$ cat src/rtl/midori64_ti_round_ctrl_pkg.sv
// Shared definitions for the Midori64 threshold-implementation round controller:
// state encodings and default round/pipeline geometry.
package midori64_ti_round_ctrl_pkg;

  typedef enum logic [1:0] {
    ST_IDLE  = 2'd0,
    ST_ROUND = 2'd1,
    ST_FINAL = 2'd2,
    ST_DONE  = 2'd3
  } state_t;

  localparam int ROUNDS_DEF = 16;
  localparam int STAGES_DEF = 2;

endpackage

$ cat src/rtl/midori64_ti_round_ctrl_counter.sv
// Round/stage position tracker: stage counts modulo STAGES, round advances on
// each stage wrap and never passes ROUNDS-1.
module round_stage_counter #(
  parameter int ROUNDS = 16,
  parameter int STAGES = 2,
  parameter int RW     = 4,
  parameter int SW     = 2
) (
  input  logic          clk,
  input  logic          rst,
  input  logic          clr,
  input  logic          en,
  output logic [RW-1:0] round_idx,
  output logic [SW-1:0] stage_idx,
  output logic          stage_last,
  output logic          round_penult
);

  assign stage_last   = (stage_idx == SW'(STAGES - 1));
  assign round_penult = (round_idx == RW'(ROUNDS - 2));

  always_ff @(posedge clk) begin
    if (rst || clr) begin
      round_idx <= '0;
      stage_idx <= '0;
    end else if (en) begin
      if (stage_last) begin
        stage_idx <= '0;
        // Saturate: the FINAL round's wrap must not roll the index over.
        if (round_idx != RW'(ROUNDS - 1))
          round_idx <= round_idx + 1'b1;
      end else begin
        stage_idx <= stage_idx + 1'b1;
      end
    end
  end

endmodule

$ cat src/rtl/midori64_ti_round_ctrl.sv
// Sequencing FSM for the Midori64 TI share datapath: load shares in IDLE, loop
// round output through ROUND/FINAL, pulse done, and flag key/whitening cycles.
module midori64_ti_round_ctrl
  import midori64_ti_round_ctrl_pkg::*;
#(
  parameter int ROUNDS = ROUNDS_DEF,
  parameter int STAGES = STAGES_DEF,
  parameter int RW     = 4,
  parameter int SW     = 2
) (
  input  logic          clk,
  input  logic          rst,
  input  logic          start,
  output logic          sel,
  output logic          busy,
  output logic          done,
  output logic [RW-1:0] round_idx,
  output logic [SW-1:0] stage_idx,
  output logic          key_sel,
  output logic          last_round,
  output logic          wk_en
);

  state_t state, ns;
  logic   stage_last, round_penult, cnt_clr, cnt_en;

  // Counters restart from zero whenever the next run could begin, and freeze
  // on the last FINAL stage so DONE shows the terminal position.
  assign cnt_clr = (state == ST_IDLE) || (state == ST_DONE);
  assign cnt_en  = (state == ST_ROUND) || ((state == ST_FINAL) && !stage_last);

  round_stage_counter #(
    .ROUNDS(ROUNDS),
    .STAGES(STAGES),
    .RW    (RW),
    .SW    (SW)
  ) u_cnt (
    .clk         (clk),
    .rst         (rst),
    .clr         (cnt_clr),
    .en          (cnt_en),
    .round_idx   (round_idx),
    .stage_idx   (stage_idx),
    .stage_last  (stage_last),
    .round_penult(round_penult)
  );

  always_comb begin
    ns = ST_IDLE;
    case (state)
      ST_IDLE:  ns = start ? ST_ROUND : ST_IDLE;
      ST_ROUND: ns = (stage_last && round_penult) ? ST_FINAL : ST_ROUND;
      ST_FINAL: ns = stage_last ? ST_DONE : ST_FINAL;
      ST_DONE:  ns = ST_IDLE;
      default:  ns = ST_IDLE;
    endcase
  end

  always_ff @(posedge clk) begin
    if (rst) begin
      state      <= ST_IDLE;
      sel        <= 1'b1;
      busy       <= 1'b0;
      done       <= 1'b0;
      last_round <= 1'b0;
    end else begin
      state      <= ns;
      sel        <= (ns == ST_IDLE);
      busy       <= (ns != ST_IDLE);
      done       <= (ns == ST_DONE);
      last_round <= (ns == ST_FINAL);
    end
  end

  // Input whitening while idle; output whitening on the closing FINAL stage.
  assign wk_en   = (state == ST_IDLE) || ((state == ST_FINAL) && stage_last);
  assign key_sel = round_idx[0];

endmodule
$ cat config.mk
export PLATFORM = ihp-sg13g2
export DESIGN_NAME = midori64_ti_round_ctrl
export DESIGN_NICKNAME = d
export VERILOG_FILES = /design/src/rtl/midori64_ti_round_ctrl_pkg.sv /design/src/rtl/midori64_ti_round_ctrl_counter.sv /design/src/rtl/midori64_ti_round_ctrl.sv
export SDC_FILE = /design/constraint.sdc
export NUM_CORES = 1
export LEC_CHECK = 0
export ABC_AREA = 1
export BUFFER_PORTS_ARGS = -buffer_cell sg13g2_buf_2
export CAP_MARGIN = 10
export CORE_AREA = 20 20 83 86
export CTS_CLUSTER_SIZE = 8
export DETAILED_ROUTE_END_ITERATION = 12
export DIE_AREA = 0 0 103 106
export GPL_TIMING_DRIVEN = 0
export PLACE_DENSITY = 0.56
export SLEW_MARGIN = 20
export SYNTH_ARGS = -nofsm -noshare
export SYNTH_HDL_FRONTEND = slang
export SYNTH_HIERARCHICAL = 1
export SYNTH_SLANG_ARGS = --single-unit
$ cat constraint.sdc
create_clock -name clk -period 0.89 [get_ports clk]
set_clock_uncertainty 0.05 [all_clocks]
set_input_delay 0.267 -clock clk [delete_from_list [all_inputs] [get_ports clk]]
set_output_delay 0.267 -clock clk [all_outputs]
set_load 0.01 [all_outputs]
==> results.md, run 1 <==
* **TritonCTS clock tree** built
* **critical path capture point type** output port
* **pin count of the biggest net entering global routing** 8
* **share of total power in combinational logic** 6.2%
* **clock-pin slew on the worst setup and hold paths** 0.06 ns
* **Clock Latency Late Sink** 0.17 ns
* **clock network power share** 19.0%
* **Well Taps** 0
* **area of combinational cells with multiple inputs** 434 sq um
* **sink count of the clock tree** 12
* **std cell rows** 16
* **cell area after synthesis** 1090 sq um
* **via-per-instance ratio** 4.31
* **pins over their fanout limit** 0
* **endpoint arrival time on the critical path** 0.70 ns
* **area grow syn2layout** 44.1%
* **DR WL Metal3** 913 microns
* **slowest library cell on the worst path** sg13g2_dfrbpq_2
* **transition at the pin with the smallest max-transition slack** 0.143 ns
* **peak clock frequency supported by timing** 980 MHz
* **RePlAce Congestion** 0.505
* **count of maximum capacitance violations** 0
* **final worst hold slack** 0.194 ns
* **CORE AREA** 3770 sq um
* **H-tree level count** 1
* **Num CTS Buffers** 3
* **FF-to-FF setup slack** -0.10 ns
* **initial antenna violation count** 0
* **total number of yosys warnings** 4
* **maximum net fanout on the critical path** 3
* **Worst Path Class, Setup** flop to output port
* **Final setup viols** 8
* **share of synthesized cell area in and, or, nand and nor gates** 26.7%
* **unrepaired setup endpoints after global routing** true
* **power density over the cells** 629 nW/um^2
* **number of remaining DRC errors** 0
* **synthesized-area fraction occupied by ao, oa, aoi and oai cells** 7.51%
* **main combinational cell family by area after synthesis** simple AND/OR/NAND/NOR gates
* **count of pins on the block boundary** 15
* **type of element launching the critical path** flop
* **number of global-route vias before repair** 574
* **critical path data required time** 0.57 ns
* **Tcrit/Tclk final** 115%
* **Routed WL** 1870 microns
* **relative slew slack** 94.3%
* **post-route ant nets** 0
* **internal power** 0.000837 W
* **multiplexer share of the synthesized area** 0%
* **PortBufs** 14
* **area of the die** 10900 sq um
* **placed standard-cell area** 1300 sq um
* **sw frac** 15.1%
* **Seq cells post-synth** 12
* **violations in the final reports** negative setup slack
* **FILL cells** 255
* **Die Height** 106 microns
* **clk buf depth** 2
* **wire length of the first global-routing pass** 3050 microns
* **crit-path max cell delay** 0.22 ns
* **post-synthesis xor/xnor area fraction** 1.34%
* **chip width** 103 microns
* **Iter 0 DRT Violations** 15
* **Final Critical Period** 1.02 ns
* **Initial Util** 28.8%
* **Max Slew Vio Count** 0
* **Post-synth top flop** sg13g2_dfrbpq_1
* **Gate Count Post-Synth** 72
* **vias** 517
* **number of diodes added for antenna fixing** 0
* **wire per inst** 15.6 microns
* **total area of sequential cells** 599 sq um
* **Final Cell Area** 1570 sq um
* **sequential cell fraction of total power** 74.8%
* **Inst Count DP** 96
* **class of the tightest hold or removal check** input port to flop
* **minimum setup slack in the final design** -0.130 ns
* **iteration count of the initial detailed-routing pass** 2
* **HPWL after detailed placement** 1360 microns
* **Layout Nets** 124
* **Pleak** 142 nW
* **final cell count without fillers** 120
* **buffer type at the clock tree root** sg13g2_buf_2
* **most area-consuming cells after synthesis** sg13g2_dfrbpq_1 54%, sg13g2_nand2_1 6.7%, sg13g2_nand2_2 6.0%, sg13g2_inv_1 5.0%, sg13g2_a21oi_1 5.0%
* **most frequent cell on the critical path** sg13g2_nand2_2
* **unique cell type count in the Yosys netlist** 17
* **share of layout cells above drive strength 1** 46.7%
* **wire length on Metal2** 953 microns
* **Psw** 0.000148 W
* **share of the yosys chip area belonging to registers** 54.1%
* **result of the run** finished, violations left
* **GRT Util Overall** 2.63%
* **maximum resistive drop on vdd** 4.29 mV
* **aggregate global routing overflow** 0
* **number of hold-repair buffers added at the cts stage** 0
* **Detail Route Metal4 WL** 0 microns
* **list of cells traversed by the critical path** inv_4 > nand2_2 > inv_2 > nand2_2 > o21ai_1 > buf_2
* **mean instance size in the synthesized netlist** 15.1 sq um
* **area fraction of the dominant cell type after synthesis** 54.1%
* **number of hold violations in the final report** 0
* **largest area contributor in the netlist** sg13g2_dfrbpq_1
-- registers in the layout, summed over array words and instances (netlist names) --
register,cells
u_cnt/stage_idx,2
last_round,1
u_cnt/round_idx,4
state,2
sel,1
busy,1
done,1
-- final timing paths --
| path | start | endpoint | depth (start not counted) |
|---|---|---|---|
| max reg2reg | state[0] | u_cnt/round_idx[0] | 7 |
| min reg2reg | u_cnt/round_idx[0] | u_cnt/round_idx[0] | 1 |
| min | rst | state[0] | 2 |
| max | state[0] | wk_en | 6 |
-- layout by cell type (no fill, tap or decap), drive strengths merged --
cell     n
nor2    11
nor2b    3
o21ai    3
xnor2    1
nor3     1
nand3    2
a21oi    6
buf     39
dfrbpq  12
nand2   16
inv     14
tiehi   12
-- logic make-up (layout without fill, tap and decap cells) --
logic type | Yosys count | in the layout
xor+xnor | 1 | 1
compound gates | 9 | 9
flops | 12 | 12
buf+inv | 15 | 53
other cells | 2 | 12
simple gates | 33 | 33
-- final cells by class --
cell class	count	area share [%]
buffer	1	0.463
clock buffer	4	2.20
inverter	14	6.03
multi-input combinational	43	27.7
sequential	12	38.2
tie	12	5.56
timing repair buffer	34	19.8
-- synthesized netlist by cell type, types with 2 or more instances --
| cell | n |
|---|---|
| sg13g2_a21oi_1 | 6 |
| sg13g2_dfrbpq_1 | 12 |
| sg13g2_inv_1 | 10 |
| sg13g2_inv_2 | 2 |
| sg13g2_inv_4 | 2 |
| sg13g2_nand2_1 | 10 |
| sg13g2_nand2_2 | 6 |
| sg13g2_nand3_1 | 2 |
| sg13g2_nor2_1 | 7 |
| sg13g2_nor2_2 | 4 |
| sg13g2_nor2b_1 | 2 |
| sg13g2_o21ai_1 | 3 |
| sg13g2_tiehi | 2 |
-- metal layers --
metal	GRT usage [%]	part of all wire (%)	vias up
Metal5	0	0	-
Metal4	0	0	0
Metal3	5.04	49	2
Metal2	5.52	51	208
Metal1	-	-	307
-- what timing repair did --
item	CTS	global route
pin swaps	4	5
setup buffers	18	7
endpoints found under the setup margin	10	15
resized for setup	5	17
-- critical path: cells and delay by family, from the launching register on --
kind | cells | cell delay [ns]
flops | 1 | 0.22
simple gates | 2 | 0.10
compound gates | 1 | 0.05
buf+inv | 3 | 0.18
-- through the flow --
step	worst slack, ns	TNS (ns)	power, W	utilization [%]
floorplan	-0.0296	-0.0461	0.000782	-
global placement	-0.106	-0.337	0.000799	34.4
detailed placement	-0.112	-0.358	0.000800	34.4
CTS	-0.144	-0.607	0.000994	38.7
global route	-0.186	-1.23	0.00102	41.5
finish	-0.130	-0.511	0.000986	41.5
-- power by group through the flow --
stage	sequential [W]	clock [W]	combinational, W
2_1_floorplan	0.000752	0	0.0000295
3_3_place_gp	0.000752	0	0.0000475
3_5_place_dp	0.000752	0	0.0000480
4_1_cts	0.000736	0.000202	0.0000563
5_1_grt	0.000735	0.000218	0.0000694
6_report	0.000737	0.000187	0.0000611
Note: power is estimated with default switching activity, not from simulation.
==> run 2, diff against run 1 <==
PLACE_DENSITY = 0.46   (was 0.56)
==> run 2 against run 1 <==
Combinational power grew 7.4%. The run still ends with negative setup slack unresolved. Register-to-register slack improved by 0.03 ns. Worst hold slack lost 0.0017 ns. Critical endpoint unchanged. Sequential power barely moved. Core utilization rose by 0.72 points. Non-clock buffer count grew 3. Cell area grew 1.7%. Critical path type unchanged. Largest cell class unchanged. Sequential cell count stayed put. Die area unchanged. Sequential share of layout area is 0.65 points lower. Critical path depth did not move.
==> results.md, run 2 (same netlist as run 1, synthesis figures left out) <==
* **critical path data required time** 0.57 ns, about the same
* **PortBufs** 14, unchanged
* **post-route ant nets** 0, unchanged
* **maximum net fanout on the critical path** 3, unchanged
* **pin count of the biggest net entering global routing** 8, unchanged
* **class of the tightest hold or removal check** input port to flop
* **peak clock frequency supported by timing** 997 MHz, +1.7%
* **Iter 0 DRT Violations** 31, +16
* **area grow syn2layout** 46.6%
* **internal power** 0.000840 W, +0.37%
* **share of total power in combinational logic** 6.6%, +0.4 points
* **sw frac** 15.4%, +0.36 points
* **endpoint arrival time on the critical path** 0.69 ns, about the same
* **initial antenna violation count** 0, unchanged
* **count of pins on the block boundary** 15, unchanged
* **pins over their fanout limit** 0, unchanged
* **cell type group with the largest total delay on the critical path** flip-flops
* **clock-pin slew on the worst setup and hold paths** 0.06 ns, about the same
* **area of the die** 10900 sq um, unchanged
* **number of global-route vias before repair** 483, -16%
* **sequential cell fraction of total power** 74.1%, -0.7 points
* **iteration count of the initial detailed-routing pass** 3, +1
* **GRT Util Overall** 2.64%, +0.0096 points
* **Power Total** 0.000993 W, +0.80%
* **TritonCTS clock tree** built
* **Psw** 0.000153 W, +3.2%
* **most common library cell in the layout ignoring fill and taps** sg13g2_buf_1
* **crit-path max cell delay** 0.22 ns, about the same
* **H-tree level count** 1, unchanged
* **HPWL after detailed placement** 1330 microns, -2.0%
* **minimum setup slack in the final design** -0.113 ns, +0.0173 ns
* **sink count of the clock tree** 12, unchanged
* **Pleak** 142 nW, +0.23%
* **Final Critical Period** 1.00 ns, -0.0173 ns
* **Layout Nets** 127, +2.4%
* **unrepaired setup endpoints after global routing** true
* **Num CTS Buffers** 3, unchanged
* **vias** 507, -1.9%
* **number of diodes added for antenna fixing** 0, unchanged
* **highest-count cells in the layout ignoring fill and taps** 21 x sg13g2_buf_1, 19 x sg13g2_buf_2, 12 x sg13g2_tiehi
* **Well Taps** 0, unchanged
* **chip width** 103 microns, unchanged
* **Clock Latency Late Sink** 0.17 ns, about the same
* **transition at the pin with the smallest max-transition slack** 0.130 ns, -0.0124 ns
* **buffer type at the clock tree root** sg13g2_buf_2
* **slowest library cell on the worst path** sg13g2_dfrbpq_2
* **Metal2 routing resource usage after global routing** 7.95%, +2.4 points
* **violations in the final reports** negative setup slack
* **Initial Util** 28.8%, unchanged
* **most flop-heavy register** u_cnt/round_idx
* **Metal3 Usage GRT** 3.32%, -1.7 points
* **clock network power share** 19.3%, +0.3 points
* **power density over the cells** 624 nW/um^2, -0.92%
* **count of maximum capacitance violations** 0, unchanged
* **biggest regs** u_cnt/round_idx x4, state x2, u_cnt/stage_idx x2
* **aggregate global routing overflow** 0, unchanged
* **Final setup viols** 8, unchanged
* **max reg flops** 4, unchanged
* **share of layout cells above drive strength 1** 46.3%, -0.33 points
* **clk buf depth** 2, unchanged
* **Worst Path Class, Setup** flop to output port
* **wire per inst** 15.7 microns, +0.75%
* **Routed WL** 1930 microns, +3.3%
* **number of hold violations in the final report** 0, unchanged
* **critical path capture point type** output port
* **via-per-instance ratio** 4.12, -4.3%
* **Die Height** 106 microns, unchanged
* **std cell rows** 16, unchanged
* **FILL cells** 252, -1.2%
* **final cell count without fillers** 123, +2.5%
* **RePlAce Congestion** 0.470, -6.9%
* **list of cells traversed by the critical path** inv_4 > nand2_2 > inv_2 > nand2_2 > o21ai_1 > buf_2
* **wire length of the first global-routing pass** 3000 microns, -1.9%
* **most frequent cell on the critical path** sg13g2_nand2_2
* **relative slew slack** 94.8%, +0.50 points
* **Max Slew Vio Count** 0, unchanged
* **Inst Count DP** 96, unchanged
* **number of remaining DRC errors** 0, unchanged
* **result of the run** finished, violations left
* **Metal4 global-route usage** 0%, unchanged
* **CORE AREA** 3770 sq um, unchanged
* **most crowded layer after global routing** Metal2
* **type of element launching the critical path** flop
* **Tcrit/Tclk final** 113%, -1.9 points
* **buffer and inverter count on the worst path** 3, unchanged
* **maximum resistive drop on vdd** 3.34 mV, -22%
-- run 2: worst paths after layout --
kind | start | end | slack (ns) | depth (start not counted)
hold reg to reg | u_cnt/round_idx[0] | u_cnt/round_idx[0] | 0.26 | 1
setup reg to reg | u_cnt/stage_idx[0] | u_cnt/round_idx[1] | -0.07 | 10
hold / removal | rst | state[0] | 0.19 | 2
setup / recovery | state[0] | wk_en | -0.11 | 6
-- run 2: metrics by stage --
step / setup TNS (ns) / util [%] / hold slack, ns / area (sq um) / worst slack [ns]
after floorplan: -0.0461 / - / 0.259 / 1170 / -0.0296
after global placement: -0.463 / 34.4 / 0.252 / 1300 / -0.123
after detailed placement: -0.523 / 34.4 / 0.252 / 1300 / -0.131
after CTS: -0.542 / 40.2 / 0.183 / 1520 / -0.136
after global routing: -1.26 / 42.2 / 0.179 / 1590 / -0.190
final: -0.405 / 42.2 / 0.193 / 1590 / -0.113
-- run 2: layer usage --
metal / vias to the layer above / routed length, microns
Metal1: 314 / -
Metal2: 187 / 1190
Metal3: 6 / 710
Metal4: 0 / 26
Metal5: - / 0
-- run 2: area by class of cell --
type	count	area (sq um)	area share, %
inverter	14	96.2	6.04
timing repair buffer	37	330	20.7
clock buffer	4	34.5	2.16
buffer	1	7.26	0.456
sequential	12	599	37.6
multi-input combinational	43	439	27.6
tie	12	87.1	5.47
-- run 2: power by group through the flow --
stage               sequential, W  combinational, W  clock, W
global placement         0.000751         0.0000483         0
floorplan                0.000752         0.0000295         0
detailed placement       0.000751         0.0000485         0
finish                   0.000736         0.0000656  0.000191
CTS                      0.000734         0.0000637  0.000211
global route             0.000734         0.0000750  0.000230
-- run 2: repair_timing --
item,in CTS,in global routing
resized for setup,12,11
setup buffers,22,3
pin swaps,7,2
hold buffers,0,0
setup endpoints to repair,12,14
==> run 3, diff against run 2 <==
--- a/config.mk
+++ b/config.mk
@@ -15,3 +15,3 @@
 export GPL_TIMING_DRIVEN = 0
-export PLACE_DENSITY = 0.46
+export PLACE_DENSITY = 0.54
 export SLEW_MARGIN = 20
==> constraint.sdc (replaced) <==
create_clock -name clk -period 0.89 [get_ports clk]
set_clock_uncertainty 0.05 [all_clocks]
set_input_delay 0.0445 -clock clk [delete_from_list [all_inputs] [get_ports clk]]
set_output_delay 0.0445 -clock clk [all_outputs]
set_load 0.01 [all_outputs]
==> run 3 against run 2 <==
The flow still finishes with violations (negative setup slack). Via count decreased by 2.4%. Total power is 0.18% higher. Cell area is 5.5% lower. Wire length shrank 7.8%. Setup slack improved by 0.027 ns. Clock power hardly changed. Largest cell class unchanged.
==> results.md, run 3 (same netlist as run 1, synthesis figures left out) <==
* **type of element launching the critical path** flop
* **final worst hold slack** 0.0493 ns, -0.143 ns
* **RePlAce Congestion** 0.473, +0.60%
* **Pleak** 147 nW, +3.5%
* **TritonCTS clock tree** built
* **area grow syn2layout** 38.6%
* **area of the die** 10900 sq um, unchanged
* **number of diodes added for antenna fixing** 0, unchanged
* **clock-pin slew on the worst setup and hold paths** 0.08 ns, +0.02 ns
* **startpoint of the lowest-slack register-to-register path** state[0]
* **Metal2 routing resource usage after global routing** 6.44%, -1.5 points
* **instance count along the most critical hold path** 4, +2
* **Max Slew Vio Count** 0, unchanged
* **power density over the cells** 661 nW/um^2, +6.0%
* **number of hold violations in the final report** 0, unchanged
* **critical path capture point type** flop
* **share of layout cells above drive strength 1** 40.9%, -5.5 points
* **std cell rows** 16, unchanged
* **Clock Latency Late Sink** 0.17 ns, about the same
* **wire per inst** 15.5 microns, -1.4%
* **FILL cells** 250, -0.79%
* **number of remaining DRC errors** 0, unchanged
* **transition at the pin with the smallest max-transition slack** 0.129 ns, -0.00170 ns
* **most common library cell in the layout ignoring fill and taps** sg13g2_buf_2
* **maximum net fanout on the critical path** 5, +2
* **chip width** 103 microns, unchanged
* **initial antenna violation count** 0, unchanged
* **Worst Path Class, Setup** flop to flop
* **class of the tightest hold or removal check** input port to flop
* **biggest regs** u_cnt/round_idx x4, state x2, u_cnt/stage_idx x2
* **HPWL after detailed placement** 1350 microns, +1.4%
* **max reg flops** 4, unchanged
* **Final setup viols** 5, -3
* **Final Cell Area** 1510 sq um, -5.5%
* **count of maximum capacitance violations** 0, unchanged
* **sink count of the clock tree** 12, unchanged
* **violations in the final reports** negative setup slack
* **summed negative setup slack over all endpoints** -0.357 ns, +0.0482 ns
* **via-per-instance ratio** 4.30, +4.4%
* **GRT Util Overall** 2.49%, -0.14 points
* **vias** 495, -2.4%
* **iteration count of the initial detailed-routing pass** 4, +1
* **Final Critical Period** 0.976 ns, -0.0268 ns
* **aggregate global routing overflow** 0, unchanged
* **highest-count cells in the layout ignoring fill and taps** 17 x sg13g2_buf_2, 14 x sg13g2_buf_1, 12 x sg13g2_tiehi
* **CORE AREA** 3770 sq um, unchanged
* **Hold Path Origin** rst
* **number of global-route vias before repair** 491, +1.7%
* **reg2reg end** u_cnt/round_idx[3]
* **unrepaired setup endpoints after global routing** true
* **pin count of the biggest net entering global routing** 8, unchanged
* **pins over their fanout limit** 0, unchanged
* **Metal4 global-route usage** 0%, unchanged
* **Die Height** 106 microns, unchanged
* **most flop-heavy register** u_cnt/round_idx
* **peak clock frequency supported by timing** 1020 MHz, +2.7%
* **most crowded layer after global routing** Metal2
* **Num CTS Buffers** 3, unchanged
* **Initial Util** 28.8%, unchanged
* **maximum resistive drop on vdd** 3.25 mV, -2.6%
* **clk buf depth** 2, unchanged
* **Worst R2R Path Depth** 6, -4
* **wire length of the first global-routing pass** 2930 microns, -2.2%
* **count of pins on the block boundary** 15, unchanged
* **Iter 0 DRT Violations** 15, -52%
* **Routed WL** 1780 microns, -7.8%
* **Well Taps** 0, unchanged
* **H-tree level count** 1, unchanged
* **FF-to-FF setup slack** -0.09 ns, -0.02 ns
* **minimum setup slack in the final design** -0.0864 ns, +0.0268 ns
* **critical path data required time** 0.89 ns, +0.32 ns
* **Metal3 Usage GRT** 3.92%, +0.59 points
* **placed standard-cell area** 1300 sq um, unchanged
* **result of the run** finished, violations left
* **Layout Nets** 119, -6.3%
* **worst-case hold path end point** state[1]
* **PortBufs** 14, unchanged
* **buffer type at the clock tree root** sg13g2_buf_2
* **post-route ant nets** 0, unchanged
* **endpoint arrival time on the critical path** 0.98 ns, +0.29 ns
* **relative slew slack** 94.9%, about the same
* **Tcrit/Tclk final** 110%, -3.0 points
-- run 3: cell count changes in the layout (fill, tap and decap cells not counted), moves of 2 or more --
cell            delta
sg13g2_a21oi_2     -2
sg13g2_nand2_2     -2
sg13g2_buf_2       -2
sg13g2_nand2_1     +2
sg13g2_a21oi_1     +2
sg13g2_buf_1       -7
sg13g2_inv_2       -3
sg13g2_inv_1       +3
-- run 3: what timing repair did --
item | CTS | global route
pin swaps | 5 | 4
gates resized for setup | 6 | 5
setup buffers | 8 | 7
endpoints found under the setup margin | 9 | 9
endpoints found under the hold margin | 2 | 0
hold buffers | 1 | 0
-- run 3: layer usage --
layer,up-vias,wire length [microns]
Metal4,0,16
Metal2,191,1040
Metal1,297,-
Metal5,-,0
Metal3,7,718
-- run 3: per-stage QoR --
stage	utilization, %	total power (W)	std cells	setup WS (ns)
finish	39.9	0.000995	115	-0.0864
global placement	34.4	0.000799	96	-0.115
CTS	38.2	0.00100	109	-0.0653
global route	39.9	0.00104	115	-0.188
detailed placement	34.4	0.000800	96	-0.128
floorplan	-	0.000782	82	-0.0296
-- run 3: how the worst max path moves through the flow --
| stage | slack, ns | startpoint | cells past startpoint | to |
|---|---|---|---|---|
| 6_report | -0.09 | state[0] | 6 | u_cnt/round_idx[3] |
| 5_1_grt | -0.19 | state[0] | 7 | u_cnt/round_idx[2] |
| 4_1_cts | -0.07 | state[0] | 6 | u_cnt/round_idx[3] |
| 3_5_place_dp | -0.13 | state[1] | 6 | u_cnt/round_idx[3] |
| 3_3_place_gp | -0.12 | state[1] | 7 | u_cnt/round_idx[2] |
| 2_1_floorplan | -0.03 | state[0] | 7 | u_cnt/round_idx[2] |
-- run 3: layout make-up --
type	count	area, sq um	area share [%]
Clock buffer	4	34.5	2.29
Multi-Input combinational cell	43	410	27.2
Tie cell	12	87.1	5.78
Buffer	1	7.26	0.482
Sequential cell	12	601	39.9
Timing Repair Buffer	29	269	17.8
Inverter	14	98.0	6.51
-- run 3: critical path, cell delays in order, from the launching register on --
cell,delay (ns)
sg13g2_dfrbpq_2,0.22
sg13g2_xnor2_1,0.13
sg13g2_a21oi_2,0.09
sg13g2_nand2_2,0.07
sg13g2_nor2b_2,0.10
sg13g2_nand3_1,0.13
sg13g2_a21oi_1,0.10
-- run 3: power breakdown --
part | total, W | internal (W) | switching (W)
combinational | 0.0000688 | 0.0000309 | 0.0000378
sequential | 0.000737 | 0.000733 | 0.00000420
clock | 0.000189 | 0.0000800 | 0.000109
total | 0.000995 | 0.000844 | 0.000151
